==> config.mk <==
export PLATFORM = asap7
export DESIGN_NAME = wb_pattern_initiator
export DESIGN_NICKNAME = d
export VERILOG_FILES = /design/src/rtl/wb_test_pkg.sv /design/src/rtl/lfsr32.sv /design/src/rtl/wb_pattern_initiator.sv
export SDC_FILE = /design/constraint.sdc
export NUM_CORES = 1
export LEC_CHECK = 0
export ABC_AREA = 1
export BUFFER_PORTS_ARGS = -buffer_cell BUFx4_ASAP7_75t_R
export CAP_MARGIN = 20
export CORE_MARGIN = 1
export CORE_UTILIZATION = 44
export CORNER = BC
export CTS_BUF_LIST = BUFx4_ASAP7_75t_R
export DETAILED_ROUTE_END_ITERATION = 7
export PLACE_DENSITY = 0.66
export RECOVER_POWER = 50
export REMOVE_ABC_BUFFERS = 1
export SYNTH_ARGS = -nofsm -noshare
export SYNTH_HDL_FRONTEND = slang
export SYNTH_HIERARCHICAL = 1
export SYNTH_MINIMUM_KEEP_SIZE = 0
export SYNTH_SLANG_ARGS = --single-unit
==> constraint.sdc <==
# times in ps, capacitances in fF
create_clock -name wb_clk_i -period 343 [get_ports wb_clk_i]
set_input_delay 17.15 -clock wb_clk_i [delete_from_list [all_inputs] [get_ports wb_clk_i]]
set_output_delay 17.15 -clock wb_clk_i [all_outputs]
set_load 3 [all_outputs]
==> src/rtl/wb_test_pkg.sv <==
// Shared encodings for the Wishbone pattern initiator and its companion checkers:
// run modes, FSM state codes, transfer phase and the LFSR definition.
package wb_test_pkg;

    localparam logic [1:0] MODE_WR    = 2'b00;
    localparam logic [1:0] MODE_RD    = 2'b01;
    localparam logic [1:0] MODE_WR_RD = 2'b10;
    localparam logic [1:0] MODE_RSVD  = 2'b11;

    localparam logic [1:0] ST_IDLE = 2'd0;
    localparam logic [1:0] ST_REQ  = 2'd1;
    localparam logic [1:0] ST_GAP  = 2'd2;
    localparam logic [1:0] ST_DONE = 2'd3;

    localparam logic PHASE_WR = 1'b0;
    localparam logic PHASE_RD = 1'b1;

    localparam logic [31:0] LFSR_POLY    = 32'h0040_0007;
    localparam logic [31:0] DEFAULT_SEED = 32'h0000_0001;

    // Galois-style left shift: the polynomial is folded in when bit 31 falls out.
    function automatic logic [31:0] lfsr_next(input logic [31:0] s);
        return {s[30:0], 1'b0} ^ (s[31] ? LFSR_POLY : 32'h0);
    endfunction

endpackage

==> src/rtl/lfsr32.sv <==
// 32-bit pattern LFSR with load and advance; shared by initiator and responder checkers.
module lfsr32
    import wb_test_pkg::*;
(
    input  logic        clk,
    input  logic        rst,
    input  logic        load,
    input  logic [31:0] load_val,
    input  logic        advance,
    output logic [31:0] state
);

    // NOTE: non-blocking assignments so every register samples pre-edge values.
    always_ff @(posedge clk) begin
        if (rst)
            state <= DEFAULT_SEED;
        else if (load)
            state <= load_val;
        else if (advance)
            state <= lfsr_next(state);
    end

endmodule

==> src/rtl/wb_pattern_initiator.sv <==
// Wishbone classic initiator running LFSR-patterned write / read-check bursts
// over a word window, counting mismatches, bus errors and timeouts.
module wb_pattern_initiator
    import wb_test_pkg::*;
#(
    parameter int TIMEOUT = 255,
    parameter int LEN_W   = 8
) (
    input  logic             wb_clk_i,
    input  logic             wb_rst_i,
    input  logic             start_i,
    input  logic [31:0]      base_adr_i,
    input  logic [LEN_W-1:0] len_i,
    input  logic [31:0]      seed_i,
    input  logic [1:0]       mode_i,
    output logic             wbm_cyc_o,
    output logic             wbm_stb_o,
    output logic             wbm_we_o,
    output logic [3:0]       wbm_sel_o,
    output logic [31:0]      wbm_adr_o,
    output logic [31:0]      wbm_dat_o,
    input  logic [31:0]      wbm_dat_i,
    input  logic             wbm_ack_i,
    input  logic             wbm_err_i,
    output logic             busy_o,
    output logic             done_o,
    output logic [15:0]      err_cnt_o,
    output logic             timeout_o,
    output logic             fail_o
);

    logic [1:0]       state;
    logic             phase;
    logic [1:0]       mode_q;
    logic [LEN_W-1:0] len_q;
    logic [LEN_W-1:0] idx;
    logic [31:0]      base_q;
    logic [31:0]      seed_q;
    logic [31:0]      adr_q;
    logic [15:0]      wait_cnt;
    logic [31:0]      pattern;

    logic [31:0] seed_eff;
    logic        in_req;
    logic        xfer_end;
    logic        last_word;
    logic        to_read_phase;
    logic        timed_out;
    logic        bump_err;
    logic        lfsr_load;
    logic        lfsr_adv;
    logic [31:0] lfsr_load_val;

    logic unused_adr_lsbs;
    assign unused_adr_lsbs = ^base_adr_i[1:0];

    assign seed_eff      = (seed_i == 32'h0) ? DEFAULT_SEED : seed_i;
    assign in_req        = (state == ST_REQ);
    assign xfer_end      = wbm_ack_i | wbm_err_i;
    assign last_word     = (idx == len_q - LEN_W'(1));
    assign to_read_phase = (mode_q == MODE_WR_RD) && (phase == PHASE_WR);
    assign timed_out     = (wait_cnt == 16'(TIMEOUT - 1));
    // err wins over ack, so a simultaneous ack+err is counted exactly once.
    assign bump_err      = wbm_err_i | (wbm_ack_i & (phase == PHASE_RD) & (wbm_dat_i != pattern));

    // NOTE: every output of this block gets a default first, so no latch is inferred.
    always_comb begin
        lfsr_load     = 1'b0;
        lfsr_adv      = 1'b0;
        lfsr_load_val = seed_q;
        if (state == ST_IDLE && start_i) begin
            lfsr_load     = 1'b1;
            lfsr_load_val = seed_eff;
        end else if (in_req && xfer_end) begin
            lfsr_load = last_word && to_read_phase;
            lfsr_adv  = !last_word;
        end
    end

    lfsr32 u_lfsr (
        .clk      (wb_clk_i),
        .rst      (wb_rst_i),
        .load     (lfsr_load),
        .load_val (lfsr_load_val),
        .advance  (lfsr_adv),
        .state    (pattern)
    );

    always_ff @(posedge wb_clk_i) begin
        if (wb_rst_i) begin
            state     <= ST_IDLE;
            phase     <= PHASE_WR;
            mode_q    <= MODE_WR;
            len_q     <= '0;
            idx       <= '0;
            base_q    <= 32'h0;
            seed_q    <= DEFAULT_SEED;
            adr_q     <= 32'h0;
            wait_cnt  <= 16'h0;
            err_cnt_o <= 16'h0;
            timeout_o <= 1'b0;
        end else begin
            case (state)
                ST_IDLE: if (start_i) begin
                    base_q    <= {base_adr_i[31:2], 2'b00};
                    adr_q     <= {base_adr_i[31:2], 2'b00};
                    len_q     <= len_i;
                    seed_q    <= seed_eff;
                    mode_q    <= mode_i;
                    idx       <= '0;
                    wait_cnt  <= 16'h0;
                    err_cnt_o <= 16'h0;
                    timeout_o <= 1'b0;
                    phase     <= (mode_i == MODE_RD) ? PHASE_RD : PHASE_WR;
                    state     <= (len_i == '0 || mode_i == MODE_RSVD) ? ST_DONE : ST_REQ;
                end
                ST_REQ: begin
                    if (xfer_end) begin
                        if (bump_err && err_cnt_o != 16'hFFFF)
                            err_cnt_o <= err_cnt_o + 16'd1;
                        if (!last_word) begin
                            idx   <= idx + LEN_W'(1);
                            adr_q <= adr_q + 32'd4;
                            state <= ST_GAP;
                        end else if (to_read_phase) begin
                            phase <= PHASE_RD;
                            idx   <= '0;
                            adr_q <= base_q;
                            state <= ST_GAP;
                        end else begin
                            state <= ST_DONE;
                        end
                    end else if (timed_out) begin
                        timeout_o <= 1'b1;
                        state     <= ST_DONE;
                    end else begin
                        wait_cnt <= wait_cnt + 16'd1;
                    end
                end
                ST_GAP: begin
                    wait_cnt <= 16'h0;
                    state    <= ST_REQ;
                end
                default: state <= ST_IDLE;
            endcase
        end
    end

    assign wbm_cyc_o = in_req;
    assign wbm_stb_o = in_req;
    assign wbm_we_o  = in_req && (phase == PHASE_WR);
    assign wbm_sel_o = in_req ? 4'hF : 4'h0;
    assign wbm_adr_o = in_req ? adr_q : 32'h0;
    assign wbm_dat_o = (in_req && phase == PHASE_WR) ? pattern : 32'h0;
    assign busy_o    = (state != ST_IDLE);
    assign done_o    = (state == ST_DONE);
    assign fail_o    = (err_cnt_o != 16'h0) || timeout_o;

endmodule

==> After elaboration in Yosys (flattened, before gate mapping) <==
Cells that the tools add are included.
{ "totals": {"reg_bits": 180, "latch_bits": 0, "ram_bits": 0, "romBits": 0, "inputBits": 111, "out_inout_bits": 91, "word_cells": 113, "mem_count": 0} }
{ "op_classes": {"n_addsub": 5, "n_mul": 0, "div_mod_pow": 0, "magnitude_cmp": 0, "eq_ne": 20, "shift": 0, "n_mux": 46, "n_bitwise": 6, "n_reduce_logical": 24} }
{ "op_table": {"columns": ["op", "n"], "rows": [
  ["$mux 32", 10],
  ["$mux 16", 5],
  ["$pmux 32 s2", 1],
  ["$pmux 16 s3", 1],
  ["$add 16x1->16 const B", 2],
  ["$add 32x3->32 const B", 1],
  ["$logic_not 32->1", 1],
  ["$mux 8", 4],
  ["$ne 32x32->1", 1],
  ["$pmux 16 s2", 1],
  ["$xor 32x32->32", 1],
  ["$mux 23", 1],
  ["$eq 16x8->1 const B", 1],
  ["$ne 16x16->1 const B", 1],
  ["$pmux 8 s2", 1],
  ["$reduce_and 4->1", 4],
  ["$reduce_bool 16->1", 1],
  ["$mux 1", 14],
  ["$ne 2x1->1 const B", 5],
  ["$add 8x1->8 const B", 1],
  ["$eq 2x2->1 const B", 4],
  ["$eq 8x8->1", 1],
  ["$logic_not 8->1", 1],
  ["$mux 2", 4],
  ["19 further kinds", 34]
]} }

==> Longest topological paths before layout <==
Gate-level depths: netlist of the first run.
{ "depth": {"ltp_word": 7, "ltp_mapped": 16, "mapped_depth_nobuf": 13} }

==> By module <==
The synthesis of the first run kept the hierarchy.
{ "modules_own_cells": {"columns": ["mod", "n_inst", "cells_each", "area_each_um2", "seq_area_each_um2"], "rows": [
  ["wb_pattern_initiator", 1, 1347, 153.600, 42.574],
  ["lfsr32", 1, 213, 26.725, 9.331]
]} }

==> Least setup slack after synthesis of the first run <==
OpenSTA, ideal clock, no wires.
{ "synth_timing": {"path_kind": "register to register", "from": "reg len_q[1]", "to": "reg u_lfsr.state[1]", "setup_ps": 13.9, "t_arrival_ps": 307.0, "required_time_ps": 329.1, "setup_slack_ps": 22.1, "path_stages_with_launch": 17, "path_buffers": 3, "period_less_slack_ps": 320.9, "cell_sequence": "DFFHQNx1 > NAND2x2 > NOR2x2 > INVx1 > NAND2x1 > XOR2x2 > NOR2x1 > INVx1 > NOR3x1 > BUFx3 > AND3x1 > AO21x1 > BUFx6f > NOR2x2 > BUFx6f > AOI21x1 > AOI21x1"} }
{ "synth_via": {"elab_chain_cells": 6, "word_cells_on_any_way": 10, "classes_between": "add/sub: 1; eq/ne: 1; mux: 5; reduce/logical: 3"} }
{ "synth_lines": {"columns": ["element", "line_no", "rtl"], "rows": [
  ["from (decl)", "wb_pattern_initiator.sv:35", "logic [LEN_W-1:0] len_q;"],
  ["from (signal assigned)", "wb_pattern_initiator.sv:107", "len_q <= len_i;"],
  ["$sub 8x1->8 *", "wb_pattern_initiator.sv:60", "assign last_word = (idx == len_q - LEN_W'(1));"],
  ["$eq 8x8->1 *", "wb_pattern_initiator.sv:60", null],
  ["$logic_and 1x1->1 *", "wb_pattern_initiator.sv:75", "lfsr_load = last_word && to_read_phase;"],
  ["$mux 1 *", "wb_pattern_initiator.sv:74", "end else if (in_req && xfer_end) begin"],
  ["$mux 1 *", "wb_pattern_initiator.sv:71", "if (state == ST_IDLE && start_i) begin"],
  ["named net lfsr_load", "wb_pattern_initiator.sv:50", "logic lfsr_load;"],
  ["$mux 32 / $reduce_bool 2->1 (equally long branches)", null, null],
  ["to (signal assigned)", "lfsr32.sv:18", "state <= load_val;"],
  ["to (signal assigned)", "lfsr32.sv:20", "state <= lfsr_next(state);"],
  ["to (decl)", "lfsr32.sv:10", "output logic [31:0] state"]
]} }
Mark *: on every way through the listed nets, which the timed path passes. The rest lies on a longest branch.
A chain may end at the register's enable or synchronous reset.

==> Worst setup path after layout of the first run <==
{ "layout_timing": {"from": "reg len_q[1]", "to": "reg u_lfsr.state[15]"} }
The elaborated chain is that of the path after synthesis.

==> out/metrics.csv, run 1 <==
stage,metric,value,unit
setup_path,Critical Path Start Type,flip-flop,
setup_path,required time worst endpoint,389,ps
pwr,Leak Pwr,138,nW
floorplan,die footprint,495,sq um
final_layout,Finished Layout Cells,2043,
clocking,Max clock buf depth,2,
status,status,finished clean,
routing,average wire per standard cell,2.03,um
worst_hold_path,HP Class,input pin to flip-flop,
floorplan,Die Ht,22.2,um
setup_path,FF-to-FF path depth,11,
routing,router iterations before antenna repair,2,
setup_path,Arrival @ worst endpoint,371,ps
final_layout,FF/Latch Area,51.9,sq um
logic_synthesis,YS warnings,33,
logic_synthesis,"area leader, netlist",DFFHQNx1,
final_layout,Layout fillers,2184,
clocking,clock slew at reported path FFs,22,ps
timing,Max Clock Freq,3080,MHz
setup_path,"Max stage delay cell, worst path",DFFHQNx1,
final_layout,Ant. Diodes,0,
final_layout,multi-input logic area,111,sq um
timing,worst slew pin tran,214,ps
logic_synthesis,top-count cell post-synth,NOR2x1,
timing,Tcrit/Tclk final,94.8,%
logic_synthesis,Unique masters post-synth,33,
global_routing,"Remaining Overflow, GRT",0,
logic_synthesis,ys flop type,DFFHQNx1,
routing,Final ANT Viol Nets,0,
floorplan,initial core utilization,44.7,%
pwr,Pwr Density,9840,mW/mm^2
clocking,TritonCTS clock tree,done,
logic_synthesis,ys async rst share,0,%
setup_path,Top delay family on crit path,simple AND/OR/NAND/NOR gates,
setup_path,critical-path cell list,NAND2x2 -> NOR3x1 -> AND2x2 -> OAI21x1 -> NOR3x1 -> AND3x1 -> AO21x1 -> NOR2x2 -> BUFx6f -> AOI21x1 -> AOI21x1,
timing,Tmin final,325,ps
logic_synthesis,list of most frequent post-synthesis cells,"194 x NOR2x1, 190 x NAND2x1, 178 x DFFHQNx1",
routing,# DRC,0,
placed_design,final estimated routing congestion in global placement,0.562,
logic_synthesis,Yosys top cell area share,28.8,%
run,max_cap viols,0,
floorplan,core footprint,404,sq um
timing,Max-slew headroom,33.2,%
clocking,Resize count post-CTS,0,
clocking,H-tree depth,4,
timing,RSZ-0062 raised after global routing,false,
final_layout,Layout Utilization,53.3,%
floorplan,I/O pin cnt,202,
setup_path,CP Depth,11,
timing,final hold vios,0,
logic_synthesis,Syn Inst Count,1560,
final_layout,final-stage net count,1994,
placed_design,Cells after DPL,1842,
floorplan,Die X,22.2,um
logic_synthesis,largest cells by area after synthesis,"DFFHQNx1 29%, AOI21x1 10%, NOR2x1 9.4%",
clocking,setup bufs post-CTS,0,
timing,max-slew violations,0,
setup_path,crit path kind,flip-flop to flip-flop,
setup_path,internal reg-to-reg setup slack,18,ps
floorplan,Rows,74,
logic_synthesis,sequential-to-total area share from yosys stat,28.8,%
logic_synthesis,Mean Syn Cell Area,0.116,sq um
setup_path,Setup crit end kind,flip-flop,
logic_synthesis,synthesized area,180,sq um
worst_hold_path,hold path depth,4,
pwr,Peak VDD IR,3.44,mV
setup_path,"Buf+Inv Stages, Crit Path",1,
logic_synthesis,register bit count reported by yosys,178,
clocking,clk sinks,178,
timing,number of setup violations in the final report,0,
global_routing,largest net degree at the start of global routing,57,
final_layout,Area Growth Syn to Fin,19.3,%
clocking,worst skew pair latency,60,ps
pwr,overall power,2.12,mW
placed_design,HPWL after DPL,2960,um
routing,final wirelength,4140,um
routing,Vias per Instance,6.80,
timing,Worst Skew,4.98,ps
placed_design,port bufs,197,
clocking,Root Driver,BUFx4,
routing,Vias,13900,
routing,DR iter-0 viols,234,
global_routing,global-route wire length before repair,6600,um
setup_path,worst-path fanout max,13,
global_routing,vias in the first global route,13400,
global_routing,all-layer global routing usage,10.1,%
final_layout,fraction of layout cells with a size suffix above 1,36.3,%
clocking,Num CTS Buffers,17,
setup_path,Slowest Stage Delay on Critical Path,52,ps
## worst register-to-register path: stages (launching register included)
cell      delay, ps
DFFHQNx1         52
NAND2x2          28
NOR3x1           27
AND2x2           22
OAI21x1          23
NOR3x1           26
AND3x1           20
AO21x1           30
NOR2x2           34
BUFx6f           28
AOI21x1          13
AOI21x1           9
## routing by layer
metal / global-route usage, % / vias up / routed length, um
M7: 0 / - / 0
M6: 0 / 0 / 0
M5: 2.13 / 0 / 95
M4: 3.45 / 93 / 351
M3: 20.8 / 674 / 2050
M2: 22.7 / 7531 / 1650
M1: - / 5598 / -
## worst paths after layout
path,from,endpoint
worst max-delay path,len_q[1]$_SDFFE_PP0P_,u_lfsr/state[15]$_SDFFE_PP0P_
worst min-delay path,len_i[7],state[1]$_SDFFE_PP0P_
worst max register to register,len_q[1]$_SDFFE_PP0P_,u_lfsr/state[15]$_SDFFE_PP0P_
worst min register to register,err_cnt_o[15]$_SDFFE_PP0P_,err_cnt_o[15]$_SDFFE_PP0P_
## cells by family (layout without fill, tap and decap cells)
family	after synthesis	in the layout	synth area share, %
simple gates	642	642	32.9
flops	178	178	28.8
buf+inv	295	629	9.48
other cells	1	2	0.0243
compound gates	368	368	22.1
xor+xnor	76	76	6.76
## flip-flops by register name (all words and copies together) (netlist names)
signal	cells
wait_cnt	16
timeout_o	1
phase	1
seed_q	32
u_lfsr/state	32
len_q	8
err_cnt_o	16
adr_q	30
state	2
base_q	30
idx	8
mode_q	2
## report_power, final
group          internal, mW  switching [mW]  total [mW]
Combinational         0.341           0.425       0.766
Clock                 0.142           0.291       0.432
Sequential            0.865          0.0544       0.919
## final cells by class
cell class / count / share of cell area (%)
well taps: 148 / 2.01
tie cells: 2 / 0.0407
inverters: 196 / 4.13
clock inverters: 13 / 0.420
clock buffers: 18 / 0.854
flip-flops and latches: 178 / 24.1
repair buffers: 402 / 16.7
multi-input cells: 1086 / 51.8
## placed cells by master, fill, tap and decap left out, types with 6 or more instances in the layout
| master | n |
|---|---|
| NOR2x2 | 6 |
| BUFx6f | 7 |
| BUFx3 | 19 |
| XNOR2x2 | 21 |
| AND4x1 | 15 |
| BUFx2 | 179 |
| NAND3x1 | 21 |
| INVx1 | 174 |
| NAND2x1 | 190 |
| AND3x1 | 91 |
| NOR2x1 | 193 |
| OR4x1 | 12 |
| DFFHQNx1 | 178 |
| XOR2x2 | 55 |
| BUFx4 | 215 |
| AND2x2 | 96 |
| AO21x1 | 87 |
| AOI21x1 | 154 |
| INVx2 | 29 |
| OA21x2 | 47 |
| OAI21x1 | 77 |
## timing repair
| action | 4_1_cts | 5_1_grt |
|---|---|---|
| hold buffers | 158 | 12 |
| endpoints found under the hold margin | 128 | 12 |
| setup endpoints to repair | 0 | 0 |
## stage by stage
stage / area [sq um] / setup WS (ps) / TNS, ps / hold WS [ps]
4_1_cts: 214 / 19.5 / 0 / 0.0921
6_report: 215 / 18.0 / 0 / 4.86
2_1_floorplan: 172 / -527 / -69449 / 11.9
3_5_place_dp: 200 / 22.4 / 0 / 36.5
3_3_place_gp: 200 / 23.7 / 0 / 36.1
5_1_grt: 215 / 6.33 / 0 / 2.05
Note: power is estimated with default switching activity, not from simulation.
==> inputs of run 2 (changes only) <==
--- a/config.mk
+++ b/config.mk
@@ -8,12 +8,14 @@
 export ABC_AREA = 1
 export BUFFER_PORTS_ARGS = -buffer_cell BUFx4_ASAP7_75t_R
 export CAP_MARGIN = 20
+export CELL_PAD_IN_SITES_DETAIL_PLACEMENT = 1
+export CELL_PAD_IN_SITES_GLOBAL_PLACEMENT = 1
 export CORE_MARGIN = 1
 export CORE_UTILIZATION = 44
 export CORNER = BC
 export CTS_BUF_LIST = BUFx4_ASAP7_75t_R
 export DETAILED_ROUTE_END_ITERATION = 7
-export PLACE_DENSITY = 0.66
+export PLACE_DENSITY_LB_ADDON = 0.1
 export RECOVER_POWER = 50
 export REMOVE_ABC_BUFFERS = 1
 export SYNTH_ARGS = -nofsm -noshare
==> out/metrics.csv, run 2 (same netlist as run 1, synthesis figures left out) <==
stage,metric,value,unit
global_routing,"Remaining Overflow, GRT",0,
floorplan,Rows,74,
timing,number of setup violations in the final report,0,
timing,final hold vios,0,
global_routing,vias in the first global route,13600,
global_routing,global-route wire length before repair,7000,um
timing,Worst Skew,4.26,ps
final_layout,most frequent cells in the layout,"217 x BUFx4, 193 x NOR2x1, 190 x NAND2x1, 178 x DFFHQNx1, 177 x BUFx2",
placed_design,dpl cell area,200,sq um
setup_path,"Buf+Inv Stages, Crit Path",4,
routing,Final ANT Viol Nets,0,
floorplan,initial core utilization,44.7,%
clocking,setup bufs post-CTS,0,
floorplan,Die X,22.2,um
clocking,clk sinks,178,
routing,average wire per standard cell,2.17,um
status,status,finished clean,
pwr,Peak VDD IR,2.94,mV
timing,final worst-path setup slack,15.0,ps
routing,# DRC,0,
floorplan,die footprint,495,sq um
final_layout,final-stage net count,1992,
final_layout,"commonest non-fill, non-tap cell in the layout",BUFx4,
setup_path,required time worst endpoint,326,ps
floorplan,core footprint,404,sq um
routing,router iterations before antenna repair,4,
placed_design,Cells after DPL,1839,
timing,RSZ-0062 raised after global routing,false,
pwr,Pwr Density,9920,mW/mm^2
worst_hold_path,HP Class,input pin to flip-flop,
placed_design,HPWL after DPL,3130,um
setup_path,Critical Path Start Type,flip-flop,
clocking,H-tree depth,4,
setup_path,"Max stage delay cell, worst path",BUFx5,
global_routing,largest net degree at the start of global routing,58,
placed_design,port bufs,197,
placed_design,final estimated routing congestion in global placement,0.553,
pwr,Leak Pwr,138,nW
clocking,Root Driver,BUFx4,
setup_path,Arrival @ worst endpoint,311,ps
final_layout,Ant. Diodes,0,
final_layout,fraction of layout cells with a size suffix above 1,36.3,%
floorplan,I/O pin cnt,202,
final_layout,Area Growth Syn to Fin,19.2,%
setup_path,worst-path fanout max,57,
placed_design,pre-CTS setup slack,20.1,ps
setup_path,Setup crit end kind,primary output,
routing,Vias,13700,
timing,Fin Hold WS,5.82,ps
clocking,TritonCTS clock tree,done,
floorplan,Die Ht,22.2,um
setup_path,crit path kind,flip-flop to primary output,
timing,Max Clock Freq,3050,MHz
clocking,Num CTS Buffers,17,
pwr,overall power,2.13,mW
setup_path,critical-path cell list,INVx1 -> NOR2x2 -> BUFx3 -> BUFx5 -> AND3x1 -> BUFx4,
routing,Vias per Instance,6.72,
timing,Tmin final,328,ps
clocking,worst skew pair latency,60,ps
clocking,clock slew at reported path FFs,22,ps
final_layout,biggest regs,"seed_q (32), u_lfsr/state (32)",
final_layout,Final Cell Area,215,sq um
setup_path,Top delay family on crit path,buffers and inverters,
timing,Max-slew headroom,52.7,%
timing,worst slew pin tran,151,ps
global_routing,all-layer global routing usage,10.9,%
final_layout,Finished Layout Cells,2042,
timing,Tcrit/Tclk final,95.6,%
setup_path,Slowest Stage Delay on Critical Path,55,ps
timing,setup TNS,0,ps
timing,max-slew violations,0,
routing,final wirelength,4420,um
routing,DR iter-0 viols,159,
clocking,Max clock buf depth,2,
run,max_cap viols,0,
final_layout,Layout Utilization,53.3,%
-- run 2: final cells by class --
class	count	area (sq um)
inverters	196	8.89
repair buffers	400	35.5
tie cells	2	0.0875
well taps	148	4.32
fillers	3001	189
flip-flops and latches	178	51.9
clock inverters	12	0.846
multi-input cells	1086	111
clock buffers	20	2.04
-- run 2: what timing repair did --
item / CTS / global route
hold buffers: 170 / 1
gates resized for setup: 1 / 2
endpoints found under the setup margin: 15 / 31
cloned: 0 / 0
endpoints found under the hold margin: 141 / 1
-- run 2: worst min-delay path, delay by kind of cell --
| kind | cells | cell delay, ps |
|---|---|---|
| AOI/OAI and AO/OA | 1 | 14 |
| buffers and inverters | 2 | 26 |
| and+or+nand+nor | 1 | 20 |
-- run 2: path summary, 6_finish.rpt --
kind,startpoint,to,slack (ps),cells past startpoint
worst max-delay path,state[1]$_SDFFE_PP0P_,wbm_dat_o[21],15,6
worst min-delay path,len_i[7],state[1]$_SDFFE_PP0P_,6,4
worst max register to register,len_q[1]$_SDFFE_PP0P_,u_lfsr/state[30]$_SDFFE_PP0P_,16,13
worst min register to register,timeout_o$_SDFFE_PP0P_,timeout_o$_SDFFE_PP0P_,37,1
-- run 2: routing by layer --
| metal | wire, um | GRT usage, % | up-vias |
|---|---|---|---|
| M4 | 266 | 2.84 | 122 |
| M2 | 1780 | 23.9 | 7562 |
| M7 | 0 | 0 | - |
| M5 | 119 | 2.72 | 0 |
| M3 | 2260 | 23.3 | 444 |
| M1 | - | - | 5595 |
| M6 | 0 | 0 | 0 |
-- run 2: power by group --
part / switching [mW] / internal, mW
sequential: 0.0547 / 0.865
clock: 0.290 / 0.155
combinational: 0.428 / 0.340
